File: src/rtl/kyber_pkg.sv
// Shared types and helpers for the sequential Kyber-style decrypt core.
package kyber_pkg;

    typedef enum logic [1:0] {
        IDLE,
        MAC,
        REDUCE,
        DONE
    } kyber_dec_state_e;

    // Wide signed coefficient used for products and residue arithmetic.
    typedef logic signed [63:0] kyber_coef_t;

    function automatic int mod_q(input kyber_coef_t x, input int q);
        kyber_coef_t r;
        r = x % kyber_coef_t'(q);
        if (r < 0) begin
            r = r + kyber_coef_t'(q);
        end
        return int'(r);
    endfunction

    function automatic logic decode_bit(input int r, input int lo, input int hi);
        return (r >= lo) && (r <= hi);
    endfunction

endpackage

File: src/rtl/kyber_decrypt_seq_mac.sv
// Negacyclic multiply-accumulate: one u[k][j]*s[k][(i-j) mod N] term per cycle.
module kyber_negacyclic_mac
    import kyber_pkg::*;
#(
    parameter int N  = 4,
    parameter int K  = 2,
    parameter int W  = 5,
    parameter int AW = 14,
    parameter int IW = 2,
    parameter int KW = 1
) (
    input  logic                          clk,
    input  logic                          rst_n,
    input  logic                          clr,
    input  logic                          en,
    input  logic [IW-1:0]                 i_idx,
    input  logic [IW-1:0]                 j_idx,
    input  logic [KW-1:0]                 k_idx,
    input  logic [K-1:0][N-1:0][W-1:0]    s_op,
    input  logic [K-1:0][N-1:0][W-1:0]    u_op,
    output logic signed [AW-1:0]          acc
);

    logic [IW-1:0]        t;
    logic                 sub;
    logic [2*W-1:0]       prod;
    logic signed [AW-1:0] term;
    logic signed [AW-1:0] acc_d;
    logic signed [AW-1:0] acc_q;

    always_comb begin
        sub  = j_idx > i_idx;
        // Terms with j>i wrap past x^N and pick up a minus sign.
        t    = IW'(int'(i_idx) - int'(j_idx) + (sub ? N : 0));
        prod = u_op[k_idx][j_idx] * s_op[k_idx][t];
        term = $signed({{(AW-2*W){1'b0}}, prod});
        if (sub) begin
            term = -term;
        end
        acc_d = acc_q;
        if (clr) begin
            acc_d = '0;
        end else if (en) begin
            acc_d = acc_q + term;
        end
    end

    always_ff @(posedge clk or negedge rst_n) begin
        if (!rst_n) begin
            acc_q <= '0;
        end else begin
            acc_q <= acc_d;
        end
    end

    assign acc = acc_q;

endmodule

File: src/rtl/kyber_decrypt_seq.sv
// Sequential Kyber-style decrypt: m = Decode(v - s^T u) over Z_Q[x]/(x^N+1).
// Optional KYBER_DEC_COEF_OUT_EN exposes the reduced residues on coef_out.
module kyber_decrypt_seq
    import kyber_pkg::*;
#(
    parameter int N      = 4,
    parameter int K      = 2,
    parameter int Q      = 17,
    parameter int W      = $clog2(Q),
    parameter int DEC_LO = (Q + 3) / 4,
    parameter int DEC_HI = Q - DEC_LO + 1
) (
    input  logic                       clk,
    input  logic                       rst_n,
    input  logic                       start,
    input  logic [K-1:0][N-1:0][W-1:0] secret_key,
    input  logic [K-1:0][N-1:0][W-1:0] cipher_u,
    input  logic [N-1:0][W-1:0]        cipher_v,
    output logic                       busy,
    output logic                       out_valid,
    input  logic                       out_ready,
    output logic [N-1:0]               m_bits
`ifdef KYBER_DEC_COEF_OUT_EN
    ,
    output logic [N-1:0][W-1:0]        coef_out
`endif
);

    localparam int IW = $clog2(N);
    localparam int KW = (K > 1) ? $clog2(K) : 1;
    localparam int AW = 2 * W + $clog2(K * N) + 1;

    kyber_dec_state_e state_d, state_q;

    logic [IW-1:0] i_d, i_q;
    logic [IW-1:0] j_d, j_q;
    logic [KW-1:0] k_d, k_q;

    logic [K-1:0][N-1:0][W-1:0] s_d, s_q;
    logic [K-1:0][N-1:0][W-1:0] u_d, u_q;
    logic [N-1:0][W-1:0]        v_d, v_q;
    logic [N-1:0]               m_d, m_q;
`ifdef KYBER_DEC_COEF_OUT_EN
    logic [N-1:0][W-1:0]        coef_d, coef_q;
`endif

    logic                 mac_en;
    logic                 mac_clr;
    logic signed [AW-1:0] acc;
    logic signed [AW:0]   diff;
    logic [W-1:0]         r;
    logic                 mbit;

    kyber_negacyclic_mac #(
        .N  (N),
        .K  (K),
        .W  (W),
        .AW (AW),
        .IW (IW),
        .KW (KW)
    ) u_mac (
        .clk   (clk),
        .rst_n (rst_n),
        .clr   (mac_clr),
        .en    (mac_en),
        .i_idx (i_q),
        .j_idx (j_q),
        .k_idx (k_q),
        .s_op  (s_q),
        .u_op  (u_q),
        .acc   (acc)
    );

    always_comb begin
        diff = $signed({{(AW + 1 - W){1'b0}}, v_q[i_q]}) - acc;
        r    = W'(mod_q(kyber_coef_t'(diff), Q));
        mbit = decode_bit(int'(r), DEC_LO, DEC_HI);
    end

    always_comb begin
        state_d = state_q;
        i_d     = i_q;
        j_d     = j_q;
        k_d     = k_q;
        s_d     = s_q;
        u_d     = u_q;
        v_d     = v_q;
        m_d     = m_q;
`ifdef KYBER_DEC_COEF_OUT_EN
        coef_d  = coef_q;
`endif
        mac_en  = 1'b0;
        mac_clr = 1'b0;
        unique case (state_q)
            IDLE: begin
                if (start) begin
                    state_d = MAC;
                    s_d     = secret_key;
                    u_d     = cipher_u;
                    v_d     = cipher_v;
                    i_d     = '0;
                    j_d     = '0;
                    k_d     = '0;
                    mac_clr = 1'b1;
                end
            end
            MAC: begin
                mac_en = 1'b1;
                if (j_q == IW'(N - 1)) begin
                    j_d = '0;
                    if (k_q == KW'(K - 1)) begin
                        k_d     = '0;
                        state_d = REDUCE;
                    end else begin
                        k_d = k_q + 1'b1;
                    end
                end else begin
                    j_d = j_q + 1'b1;
                end
            end
            REDUCE: begin
                mac_clr   = 1'b1;
                m_d[i_q]  = mbit;
`ifdef KYBER_DEC_COEF_OUT_EN
                coef_d[i_q] = r;
`endif
                if (i_q == IW'(N - 1)) begin
                    i_d     = '0;
                    state_d = DONE;
                end else begin
                    i_d     = i_q + 1'b1;
                    state_d = MAC;
                end
            end
            DONE: begin
                if (out_ready) begin
                    state_d = IDLE;
                end
            end
            default: state_d = IDLE;
        endcase
    end

    always_ff @(posedge clk or negedge rst_n) begin
        if (!rst_n) begin
            state_q <= IDLE;
            i_q     <= '0;
            j_q     <= '0;
            k_q     <= '0;
            s_q     <= '0;
            u_q     <= '0;
            v_q     <= '0;
            m_q     <= '0;
`ifdef KYBER_DEC_COEF_OUT_EN
            coef_q  <= '0;
`endif
        end else begin
            state_q <= state_d;
            i_q     <= i_d;
            j_q     <= j_d;
            k_q     <= k_d;
            s_q     <= s_d;
            u_q     <= u_d;
            v_q     <= v_d;
            m_q     <= m_d;
`ifdef KYBER_DEC_COEF_OUT_EN
            coef_q  <= coef_d;
`endif
        end
    end

    assign busy      = (state_q != IDLE);
    assign out_valid = (state_q == DONE);
    assign m_bits    = m_q;
`ifdef KYBER_DEC_COEF_OUT_EN
    assign coef_out  = coef_q;
`endif

endmodule

File: config.mk
export PLATFORM = asap7
export DESIGN_NAME = kyber_decrypt_seq
export DESIGN_NICKNAME = d
export VERILOG_FILES = /design/src/rtl/kyber_pkg.sv /design/src/rtl/kyber_decrypt_seq_mac.sv /design/src/rtl/kyber_decrypt_seq.sv
export SDC_FILE = /design/constraint.sdc
export NUM_CORES = 1
export LEC_CHECK = 0
export ABC_AREA = 1
export BUFFER_PORTS_ARGS = -buffer_cell BUFx4_ASAP7_75t_R
export CAP_MARGIN = 20
export CORE_AREA = 2 2 18 21.3
export CORNER = WC
export CTS_CLUSTER_SIZE = 30
export DETAILED_ROUTE_END_ITERATION = 7
export DIE_AREA = 0 0 20 23.3
export PLACE_DENSITY = 0.81
export SYNTH_ARGS = -nofsm -noshare
export SYNTH_HDL_FRONTEND = slang
export SYNTH_HIERARCHICAL = 1
export SYNTH_MINIMUM_KEEP_SIZE = 0
export SYNTH_SLANG_ARGS = --single-unit
File: constraint.sdc
# times in ps, capacitances in fF
create_clock -name clk -period 5130 [get_ports clk]
set_input_delay 1026 -clock clk [delete_from_list [all_inputs] [get_ports clk]]
set_output_delay 1026 -clock clk [all_outputs]
set_load 1 [all_outputs]
* After elaboration in Yosys (flattened, before gate mapping)
Index checks and enable logic that the tools add are counted.
Word-level totals: output and inout bits 6, register bits 125, logic and storage cells 102, bits of input ports 104
Cells by class: equal/unequal tests 9, $add $sub $neg 9, reduce and logical (&&, ||, !) cells 12, multiply operators 1, divide/modulo/power cells 1, mux-type cells 35, $lt $le $gt $ge 9
Operator list (count):
- $mux W20 | 4
- $lt A64 B1 Y1 const B | 1
- $mod A64 B6 Y64 const B | 1
- $mux W14 | 3
- $bmux W5 S2 | 3
- $mux W5 | 4
- $mux W2 | 8
- $sub A6 B14 Y15 | 1
- $add A14 B14 Y14 | 1
- $neg A10 Y14 | 1
- $mul A5 B5 Y10 | 1
- $lt A2 B3 Y1 const B | 3
- $eq A2 B2 Y1 const B | 4
- $pmux W2 S2 | 2
- $pmux W2 S4 | 1
- $reduce_bool A2 Y1 | 4
- $mux W1 | 6
- $ne A2 B2 Y1 const B | 3
- $reduce_and A2 Y1 | 3
- $add A5 B5 Y5 const B | 1
- $ge A5 B3 Y1 const B | 1
- $le A5 B4 Y1 const B | 1
- $add A2 B1 Y2 const B | 2
- $bwmux W4 | 1
- other kinds (14) | 16

* Logic depth before layout (Yosys ltp)
Gate-level depths: netlist of the first run.
depth in word-level cells 10, depth in mapped cells 59, depth with buffers taken out 58

* Cells and area by module
Netlist of the first run, hierarchy kept.
By module, submodules not included:
- kyber_decrypt_seq | area each 125.242 um^2, cells each 1019, instances 1, seq. area each 42.078 um^2
- kyber_negacyclic_mac | area each 54.967 um^2, cells each 507, instances 1, seq. area each 5.307 um^2

* Worst setup path before layout of the first run
OpenSTA, ideal clock, no wires.
path kind register to register, start register i_q[0], end register m_q[0], in the netlist m_bits[0], slack 3130.9 ps, path buffers 1, stages on the path, launching flop included 55, required time 5093.4 ps, setup time 36.6 ps, arrival 1962.5 ps, clock period less this slack 1999.1 ps, cells stage by stage DFFASRHQNx1 > INVx3 > BUFx6f > NOR2x1 > OAI21x1 > NAND3x1 > FAx1 > AOI21x1 > OAI21x1 > XOR2x2 > INVx1 > NOR2x1 > NAND2x1 > NOR2x1 > NAND2x1 > OAI21x1 > XOR2x2 > INVx1 > (+19 left out) > NAND3x1 > AOI21x1 > XOR2x2 > OAI21x1 > NOR2x1 > OAI21x1 > NOR2x1 > OAI21x1 > NOR2x1 > NOR2x1 > NOR2x1 > NAND2x1 > OAI21x1 > NAND2x1 > NOR2x1 > AOI21x1 > NAND2x2 > AOI21x1
On the way: longest elaborated chain between the ends 9, elaborated cells on any way between the ends 16, classes of those cells 2 x add/sub; 1 x div; 5 x order compare; 6 x mux; 2 x reduce/logical
RTL lines:
- start, declared | RTL line kyber_decrypt_seq.sv:35 | logic [IW-1:0] i_d, i_q;
- start signal, assigned | RTL line kyber_decrypt_seq.sv:159 | i_q <= i_d;
- $bmux W5 S2 | RTL line kyber_decrypt_seq.sv:75 | diff = $signed({{(AW + 1 - W){1'b0}}, v_q[i_q]}) - acc;
- $mux W5 (not written as such) | RTL line kyber_decrypt_seq.sv:75
- $sub A6 B14 Y15 | RTL line kyber_decrypt_seq.sv:75
- $mod A64 B6 Y64 | RTL line kyber_pkg.sv:16 | r = x % kyber_coef_t'(q);
- $lt A64 B1 Y1 or $add A5 B5 Y5 (tied branches) | RTL line kyber_pkg.sv:17, kyber_pkg.sv:18
- $mux W5 | RTL line kyber_pkg.sv:17 | if (r < 0) begin
- $ge A5 B3 Y1 or $le A5 B4 Y1 (tied branches) | RTL line kyber_pkg.sv:24 | return (r >= lo) && (r <= hi);
- $logic_and A1 B1 Y1 | RTL line kyber_pkg.sv:24
- $bwmux W4 * | RTL line kyber_decrypt_seq.sv:123 | m_d[i_q] = mbit;
- end signal, assigned | RTL line kyber_decrypt_seq.sv:165 | m_q <= m_d;
- end, declared | RTL line kyber_decrypt_seq.sv:42 | logic [N-1:0] m_d, m_q;
Mark *: on every way between the ends. The rest lies on a longest branch, timed or not. The select of a mux whose other input is x is not followed. A chain may end at the register's enable or synchronous reset.

* Worst setup path after layout of the first run
start register i_q[0], end register m_q[1], in the netlist m_bits[1]
Same word-level chain as after synthesis.

==> results.cfg, run 1 <==
[outcome]
status = complete, no violations

[setup_path]
cpMaxStageDelayCell = DFFASRHQNx1
cp-end-kind = register
worst-setup-path-type = register to register
crit_fanout = 18
max_stage_delay_ps = 161
arrival_ps = 2421
crit_top_cell = OAI21x1
start_kind = register
cp.required_ps = 5218

[clock_network]
clockRootBuffer = BUFx4
cts_htree_levels = 4
clockBufferDepth = 2
cts_setup_buffers = 0
postCtsHoldBufs = 0
cts_buffers = 17
cts.sinks = 125
clock_latency_ps = 124
clk_pin_slew_ps = 23
cts_resized = 0
tritoncts = built

[grt]
grt_overflow = 0
grt_start_max_net_pins = 88
grt_util_all_layers_pct = 8.95
grt_pass1_vias = 12000
grt_first_pass_wirelength_mm = 5.68

[sta]
period_minus_slack_ps = 2333
drv_slew = 0
finalHoldViolations = 0
fin_worst_skew_ps = 8.93
slew_headroom_pct = 13.4
tightestPinTransition_ps = 277
setup-violations-final = 0
fin_crit_sh_pct = 45.5
rsz0062_at_grt = no
fmax_mhz = 429
fin_setup_tns_ps = 0

[route]
wl_mm = 3.36
vias_per_cell = 6.52
first_pass_iters = 4
routedWlPerCell_um = 1.77
vias = 12300
antenna_left = 0
remaining_drc_errors = 0
drtIter0Drc = 238

[die]
start_util_pct = 59.9
num_rows = 70
die_w_um = 20
die_h_um = 23.3
dieArea_um2 = 466
num_io_pins = 110
coreArea_um2 = 301

[cells_and_area]
diodes = 0
drive_gt1_share_pct = 19.0
nFillCells = 1604
area_growth_pct = 12.0
layout.nets = 1860

[logic_synthesis]
yosysMostFrequentCell = INVx1
avgSynthCellArea_um2 = 0.118
synth.top_cell.area_share_pct = 26.3
synthDistinctLibCells = 38
synthArstFlopShare_pct = 100
syn-cell-area_um2 = 180
synth_area_leaders = DFFASRHQNx1 26%, NOR2x1 12%, OAI21x1 11%
yosys.area.top_type = DFFASRHQNx1
seq_area_frac_synth_pct = 26.3
ys_warn_count = 33
ys_ff_latch = 125
synth_common_cells = 262 x INVx1, 247 x NOR2x1, 169 x OAI21x1
syn_inst = 1526
synth-main-ff-cell = DFFASRHQNx1

[placed_design]
place.gp.congestion = 0.583
post-dp-hpwl_mm = 2.80
port_buffers = 109

[job]
drv_cap = 0

[min_path]
min_path_type = register to register
==> registers in the layout, indices dropped and copies added, names as in the netlist <==
register   cells
i_q            2
v_q           20
s_q           40
u_mac/acc     14
j_q            2
u_q           40
state_q        2
m_bits         4
k_q            1
==> cell families after synthesis <==
group                    after synthesis  synth area share, %
AO/OA/AOI/OAI                        446                 27.2
XOR/XNOR                              59                 5.26
adder cells (fa/ha/maj)               19                 2.07
buffers and inverters                330                 9.72
flip-flops                           125                 26.3
other                                  2               0.0485
AND/OR/NAND/NOR                      545                 29.4
==> layout make-up <==
| class | instances | area, um^2 | share of cell area (%) |
|---|---|---|---|
| Tie cell | 125 | 5.47 | 2.71 |
| Clock inverter | 11 | 1.24 | 0.614 |
| Tap cell | 140 | 4.08 | 2.02 |
| Sequential cell | 125 | 47.4 | 23.5 |
| Multi-Input combinational cell | 1069 | 115 | 57.1 |
| Timing Repair Buffer | 119 | 12.0 | 5.93 |
| Inverter | 282 | 12.8 | 6.33 |
| Clock buffer | 21 | 3.79 | 1.88 |
==> worst paths after layout <==
check | to | cells after the start | slack, ps | startpoint
max | m_bits[1] | 55 | 2797 | i_q[0]
min | u_mac/acc[10] | 1 | 84 | u_mac/acc[10]
max reg2reg | m_bits[1] | 55 | 2797 | i_q[0]
min reg2reg | u_mac/acc[10] | 1 | 84 | u_mac/acc[10]
max in group asynchronous | i_q[1] | 2 | 3952 | rst_n
min in group asynchronous | s_q[17] | 1 | 941 | rst_n
==> worst max-delay path, delay by kind of cell, from the launching register on <==
family	cells	cell delay, ps
compound gates	16	539
xor+xnor	5	325
fa+ha+maj	1	76
buf+inv	8	349
flops	1	161
simple gates	25	831
==> stage by stage <==
stage	utilization [%]	std cells	setup WS, ps	hold slack [ps]	area (um^2)
floorplan	-	1649	3131	79.8	186
global placement	65.4	1860	2862	82.8	197
detailed placement	65.4	1860	2807	83.4	197
CTS	67.1	1892	2803	83.8	202
global route	67.1	1892	2687	86.8	202
finish	67.1	1892	2797	84.2	202
==> cell usage in the layout, fill, tap and decap left out, drive strengths merged <==
cell,count
INV,292
NOR2,256
OAI21,169
NAND2,165
BUF,140
DFFASRHQN,125
TIEHI,125
AO21,120
AOI21,118
AND2,50
XOR2,49
NAND3,33
OA21,17
FA,17
NOR3,15
AND3,14
OAI22,12
XNOR2,10
OR3,9
AOI211,5
AO22,4
OR2,2
MAJ,2
OR4,1
CKINVDC,1
AO32,1
==> per-layer routing <==
metal / GRT usage [%] / vias up / wire length, um / part of all wire [%]
M7: 0 / - / 0 / 0
M6: 0 / 0 / 0 / 0
M5: 1.70 / 0 / 80 / 2.4
M4: 3.22 / 57 / 300 / 8.9
M3: 20.4 / 490 / 1860 / 55
M2: 17.7 / 6732 / 1120 / 33
M1: - / 5066 / - / -
Power of run 1 is not shown: default switching activity piles up to over one toggle a cycle in this logic, so the estimate is an artifact.
==> inputs of run 2 (changes only) <==
==> constraint.sdc (replaced) <==
# times in ps, capacitances in fF
create_clock -name clk -period 2290 [get_ports clk]
set_input_delay 458 -clock clk [delete_from_list [all_inputs] [get_ports clk]]
set_output_delay 458 -clock clk [all_outputs]
set_load 1 [all_outputs]
==> run 2 against run 1 <==
Clock-buffer cell count down 1. Via count about the same. Wire length down 1.3%. Flip-flop and latch count unchanged. Critical path depth down 1. Worst hold slack worse by 1.0 ps. Die area unchanged. Highest routed layer unchanged. Setup slack worse by 2700 ps. Clock skew up 0.25 ps.
==> results.cfg, run 2 (synthesis gave the netlist of run 1 again) <==
[clock_network]
clockRootBuffer = BUFx4
clock_latency_ps = 126
cts_htree_levels = 4
postCtsHoldBufs = 0
tritoncts = built
clockBufferDepth = 2
cts.sinks = 125
clk_pin_slew_ps = 24
cts_buffers = 17

[sta]
period_minus_slack_ps = 2163
slew_headroom_pct = 14.5
setup-violations-final = 0
rsz0062_at_grt = no
fmax_mhz = 462
fin_setup_tns_ps = 0
fin_worst_skew_ps = 9.19
fin_crit_sh_pct = 94.5
finalHoldViolations = 0
drv_slew = 0
tightestPinTransition_ps = 274

[min_path]
min_to = u_mac/acc[10]
hp-start = u_mac/acc[10]
min_path_type = register to register
hold_depth = 1

[die]
num_rows = 70
die_w_um = 20
num_io_pins = 110
coreArea_um2 = 301
start_util_pct = 59.9
die_h_um = 23.3
dieArea_um2 = 466

[setup_path]
timing.rr.start = i_q[0]
arrival_ps = 2261
max_stage_delay_ps = 113
startpoint = i_q[0]
crit_fanout = 20
cp-end-kind = register
crit_top_cell = OAI21x1
start_kind = register
reg2reg_slack_ps = 127
ff2ff_path_depth = 54
cpMaxStageDelayCell = DFFASRHQNx1
rr_endpoint = m_bits[0]
cp.required_ps = 2388
worst-setup-path-type = register to register

[grt]
grt_util_all_layers_pct = 8.81
grt_first_pass_wirelength_mm = 5.54
grt_start_max_net_pins = 88
grt_pass1_vias = 11900
grt_overflow = 0

[cells_and_area]
drive_gt1_share_pct = 19.1
area_growth_pct = 12.7
final_common_cell = INVx1
diodes = 0
mostFrequentLayoutCells = 260 x INVx1, 247 x NOR2x1, 169 x OAI21x1, 145 x NAND2x1
reg.largest.list = s_q (40), u_q (40), v_q (20)
layout.nets = 1862

[route]
antenna_left = 0
routedWlPerCell_um = 1.75
dr.max_layer_used = M5
wl_mm = 3.31
dr_wl_m3_mm = 1.83
m2Wirelength_mm = 1.10
remaining_drc_errors = 0
dr_wl_m4_um = 307
drtIter0Drc = 221
vias = 12300
vias_per_cell = 6.52
first_pass_iters = 4

[job]
drv_cap = 0

[outcome]
status = complete, no violations

[placed_design]
post-dp-hpwl_mm = 2.77
place.gp.congestion = 0.577
port_buffers = 109
[run 2: routing by layer]
metal,up-vias,track usage [%]
M4,56,2.95
M2,6692,17.4
M6,0,0
M5,0,1.81
M1,5070,-
M3,523,20.2
M7,-,0
[run 2: through the flow]
step	instance area [um^2]	setup WS, ps	cells	utilization (%)	hold slack [ps]
detailed placement	197	70.0	1861	65.5	83.6
finish	203	127	1894	67.4	83.1
global placement	197	115	1861	65.5	82.4
CTS	203	63.6	1893	67.4	83.4
global route	203	14.8	1894	67.4	86.4
floorplan	186	291	1649	-	79.8
[run 2: final cells by class]
class / instances / area [um^2]
timing repair buffer: 121 / 12.2
multi-input combinational: 1069 / 115
tie: 125 / 5.47
sequential: 125 / 47.4
tap: 140 / 4.08
fill: 1580 / 98.0
inverter: 282 / 12.8
clock buffer: 20 / 3.85
clock inverter: 12 / 2.06
[run 2: critical path: cells and delay by family (launching register included)]
kind / cells / cell delay, ps
AO/OA/AOI/OAI: 16 / 572
XOR/XNOR: 4 / 261
adder cells (fa/ha/maj): 1 / 84
buffers and inverters: 7 / 224
flip-flops: 1 / 113
AND/OR/NAND/NOR: 26 / 867
[run 2: worst max-delay path by stage]
stage / end / depth (start not counted)
finish: m_bits[0] / 54
detailed placement: m_bits[1] / 55
global route: m_bits[1] / 54
global placement: m_bits[2] / 55
floorplan: m_bits[0] / 54
CTS: m_bits[1] / 55
[run 2: what timing repair did]
action / CTS / global route
endpoints found under the hold margin: 0 / 0
gates resized for setup: 0 / 0
endpoints found under the setup margin: 0 / 4
setup buffers: 0 / 1
Power of run 2 is left out for the same reason.
==> inputs of run 3 (changes only) <==
--- a/config.mk
+++ b/config.mk
@@ -8,12 +8,11 @@
 export ABC_AREA = 1
 export BUFFER_PORTS_ARGS = -buffer_cell BUFx4_ASAP7_75t_R
 export CAP_MARGIN = 20
-export CORE_AREA = 2 2 18 21.3
+export CORE_AREA = 2 2 21.5 25.6
 export CORNER = WC
 export CTS_CLUSTER_SIZE = 30
 export DETAILED_ROUTE_END_ITERATION = 7
-export DIE_AREA = 0 0 20 23.3
-export PLACE_DENSITY = 0.81
+export DIE_AREA = 0 0 23.5 27.6
 export SYNTH_ARGS = -nofsm -noshare
 export SYNTH_HDL_FRONTEND = slang
 export SYNTH_HIERARCHICAL = 1
==> constraint.sdc (replaced) <==
# times in ps, capacitances in fF
create_clock -name clk -period 1950 [get_ports clk]
set_input_delay 390 -clock clk [delete_from_list [all_inputs] [get_ports clk]]
set_output_delay 390 -clock clk [all_outputs]
set_load 1 [all_outputs]
==> run 3 against run 2 <==
Flip-flop and latch count is the same. Clock skew grew 11 ps. Critical path type unchanged. Final cell count grew 7.7%. Die area grew 39%. Critical path depth grew 3. Global-route usage shrank 1.8 points. Clock-buffer cell count is the same. Core utilization shrank 20 points. Setup slack lost 120 ps. First-iteration DRC count grew 6.3%. Fmax grew 11%.
==> results.cfg, run 3 (synthesis gave the netlist of run 1 again) <==
[clock_network]
clockRootBuffer = BUFx8
cts_htree_levels = 4
clockBufferDepth = 2
cts.sinks = 125
clk_pin_slew_ps = 19
clock_latency_ps = 123
cts_buffers = 17
tritoncts = built

[placed_design]
place.gp.congestion = 0.580
dp_cells = 1934
port_buffers = 109
post-dp-hpwl_mm = 2.97

[job]
drv_cap = 0

[cells_and_area]
final_common_cell = INVx1
layout.nets = 1976
drive_gt1_share_pct = 25.0
diodes = 0
mostFrequentLayoutCells = 254 x INVx1, 243 x NOR2x1, 169 x OAI21x1, 140 x NAND2x1
final_cells = 2040
reg.largest.list = s_q (40), u_q (40), v_q (20)
area_growth_pct = 19.9

[setup_path]
start_kind = register
cp-end-kind = register
worst-setup-path-type = register to register
crit_top_cell = AOI21x1
max_stage_delay_ps = 122
cpMaxStageDelayCell = DFFASRHQNx1
arrival_ps = 2017
crit_fanout = 6
cp.required_ps = 2025

[outcome]
status = complete, no violations

[grt]
grt_pass1_vias = 12400
grt_first_pass_wirelength_mm = 6.07
grt_overflow = 0
grt_start_max_net_pins = 72
grt_util_all_layers_pct = 6.98

[die]
num_rows = 86
coreArea_um2 = 451
die_w_um = 23.5
num_io_pins = 110
dieArea_um2 = 649
start_util_pct = 39.9
die_h_um = 27.6

[route]
vias = 12700
antenna_left = 0
remaining_drc_errors = 0
wl_mm = 3.62
first_pass_iters = 4
routedWlPerCell_um = 1.78
vias_per_cell = 6.23
drtIter0Drc = 235

[sta]
period_minus_slack_ps = 1942
fmax_mhz = 515
finalHoldViolations = 0
slew_headroom_pct = 16.0
tightestPinTransition_ps = 269
fin_worst_skew_ps = 20.1
fin_crit_sh_pct = 99.6
rsz0062_at_grt = yes
drv_slew = 0
setup-violations-final = 0

[min_path]
min_path_type = register to register
-- run 3: repair_timing --
action | CTS | global route
endpoints found under the setup margin | 4 | 4
pin swaps | 79 | 25
setup buffers | 55 | 18
gates cloned | 1 | 0
resized for setup | 26 | 4
hold buffers | 0 | 0
-- run 3: final timing paths --
path / start / to / slack [ps] / depth (start not counted)
worst max-delay path: i_q[0] / m_bits[2] / 8 / 57
worst min-delay path: u_mac/acc[10] / u_mac/acc[10] / 83 / 1
worst max register to register: i_q[0] / m_bits[2] / 8 / 57
worst min register to register: u_mac/acc[10] / u_mac/acc[10] / 83 / 1
max in group asynchronous: rst_n / s_q[1] / 1434 / 2
min in group asynchronous: rst_n / u_q[23] / 297 / 1
-- run 3: layer usage --
| metal | global-route usage [%] | wire length [um] | vias to the layer above |
|---|---|---|---|
| M1 | - | - | 5296 |
| M7 | 0 | 0 | - |
| M4 | 2.55 | 279 | 86 |
| M2 | 14.2 | 1310 | 6921 |
| M6 | 0 | 0 | 0 |
| M3 | 15.1 | 1930 | 415 |
| M5 | 1.81 | 101 | 0 |
-- run 3: stage by stage --
| stage | setup slack, ps | setup TNS (ps) | util [%] | hold slack, ps | cell area (um^2) |
|---|---|---|---|---|---|
| 6_report | 8.03 | 0 | 47.9 | 82.7 | 216 |
| 3_5_place_dp | -97.3 | -384 | 44.6 | 84.5 | 201 |
| 3_3_place_gp | -74.4 | -297 | 44.6 | 82.1 | 201 |
| 5_1_grt | -80.9 | -319 | 47.9 | 87.0 | 216 |
| 2_1_floorplan | -40.9 | -163 | - | 79.8 | 186 |
| 4_1_cts | -17.8 | -70.4 | 47.5 | 84.3 | 215 |
-- run 3: area by class of cell --
cell class | instances | area (um^2)
Fill cell | 2418 | 235
Multi-Input combinational cell | 1069 | 116
Tie cell | 125 | 5.47
Inverter | 282 | 12.9
Clock inverter | 12 | 1.90
Tap cell | 172 | 5.02
Clock buffer | 20 | 5.76
Timing Repair Buffer | 235 | 21.6
Sequential cell | 125 | 47.4
-- run 3: critical path: cells and delay by family (launching register included) --
family,cells,cell delay [ps]
simple gates,20,550
xor+xnor,4,250
buf+inv,11,365
compound gates,22,606
flops,1,122
Power of run 3 is left out for the same reason.
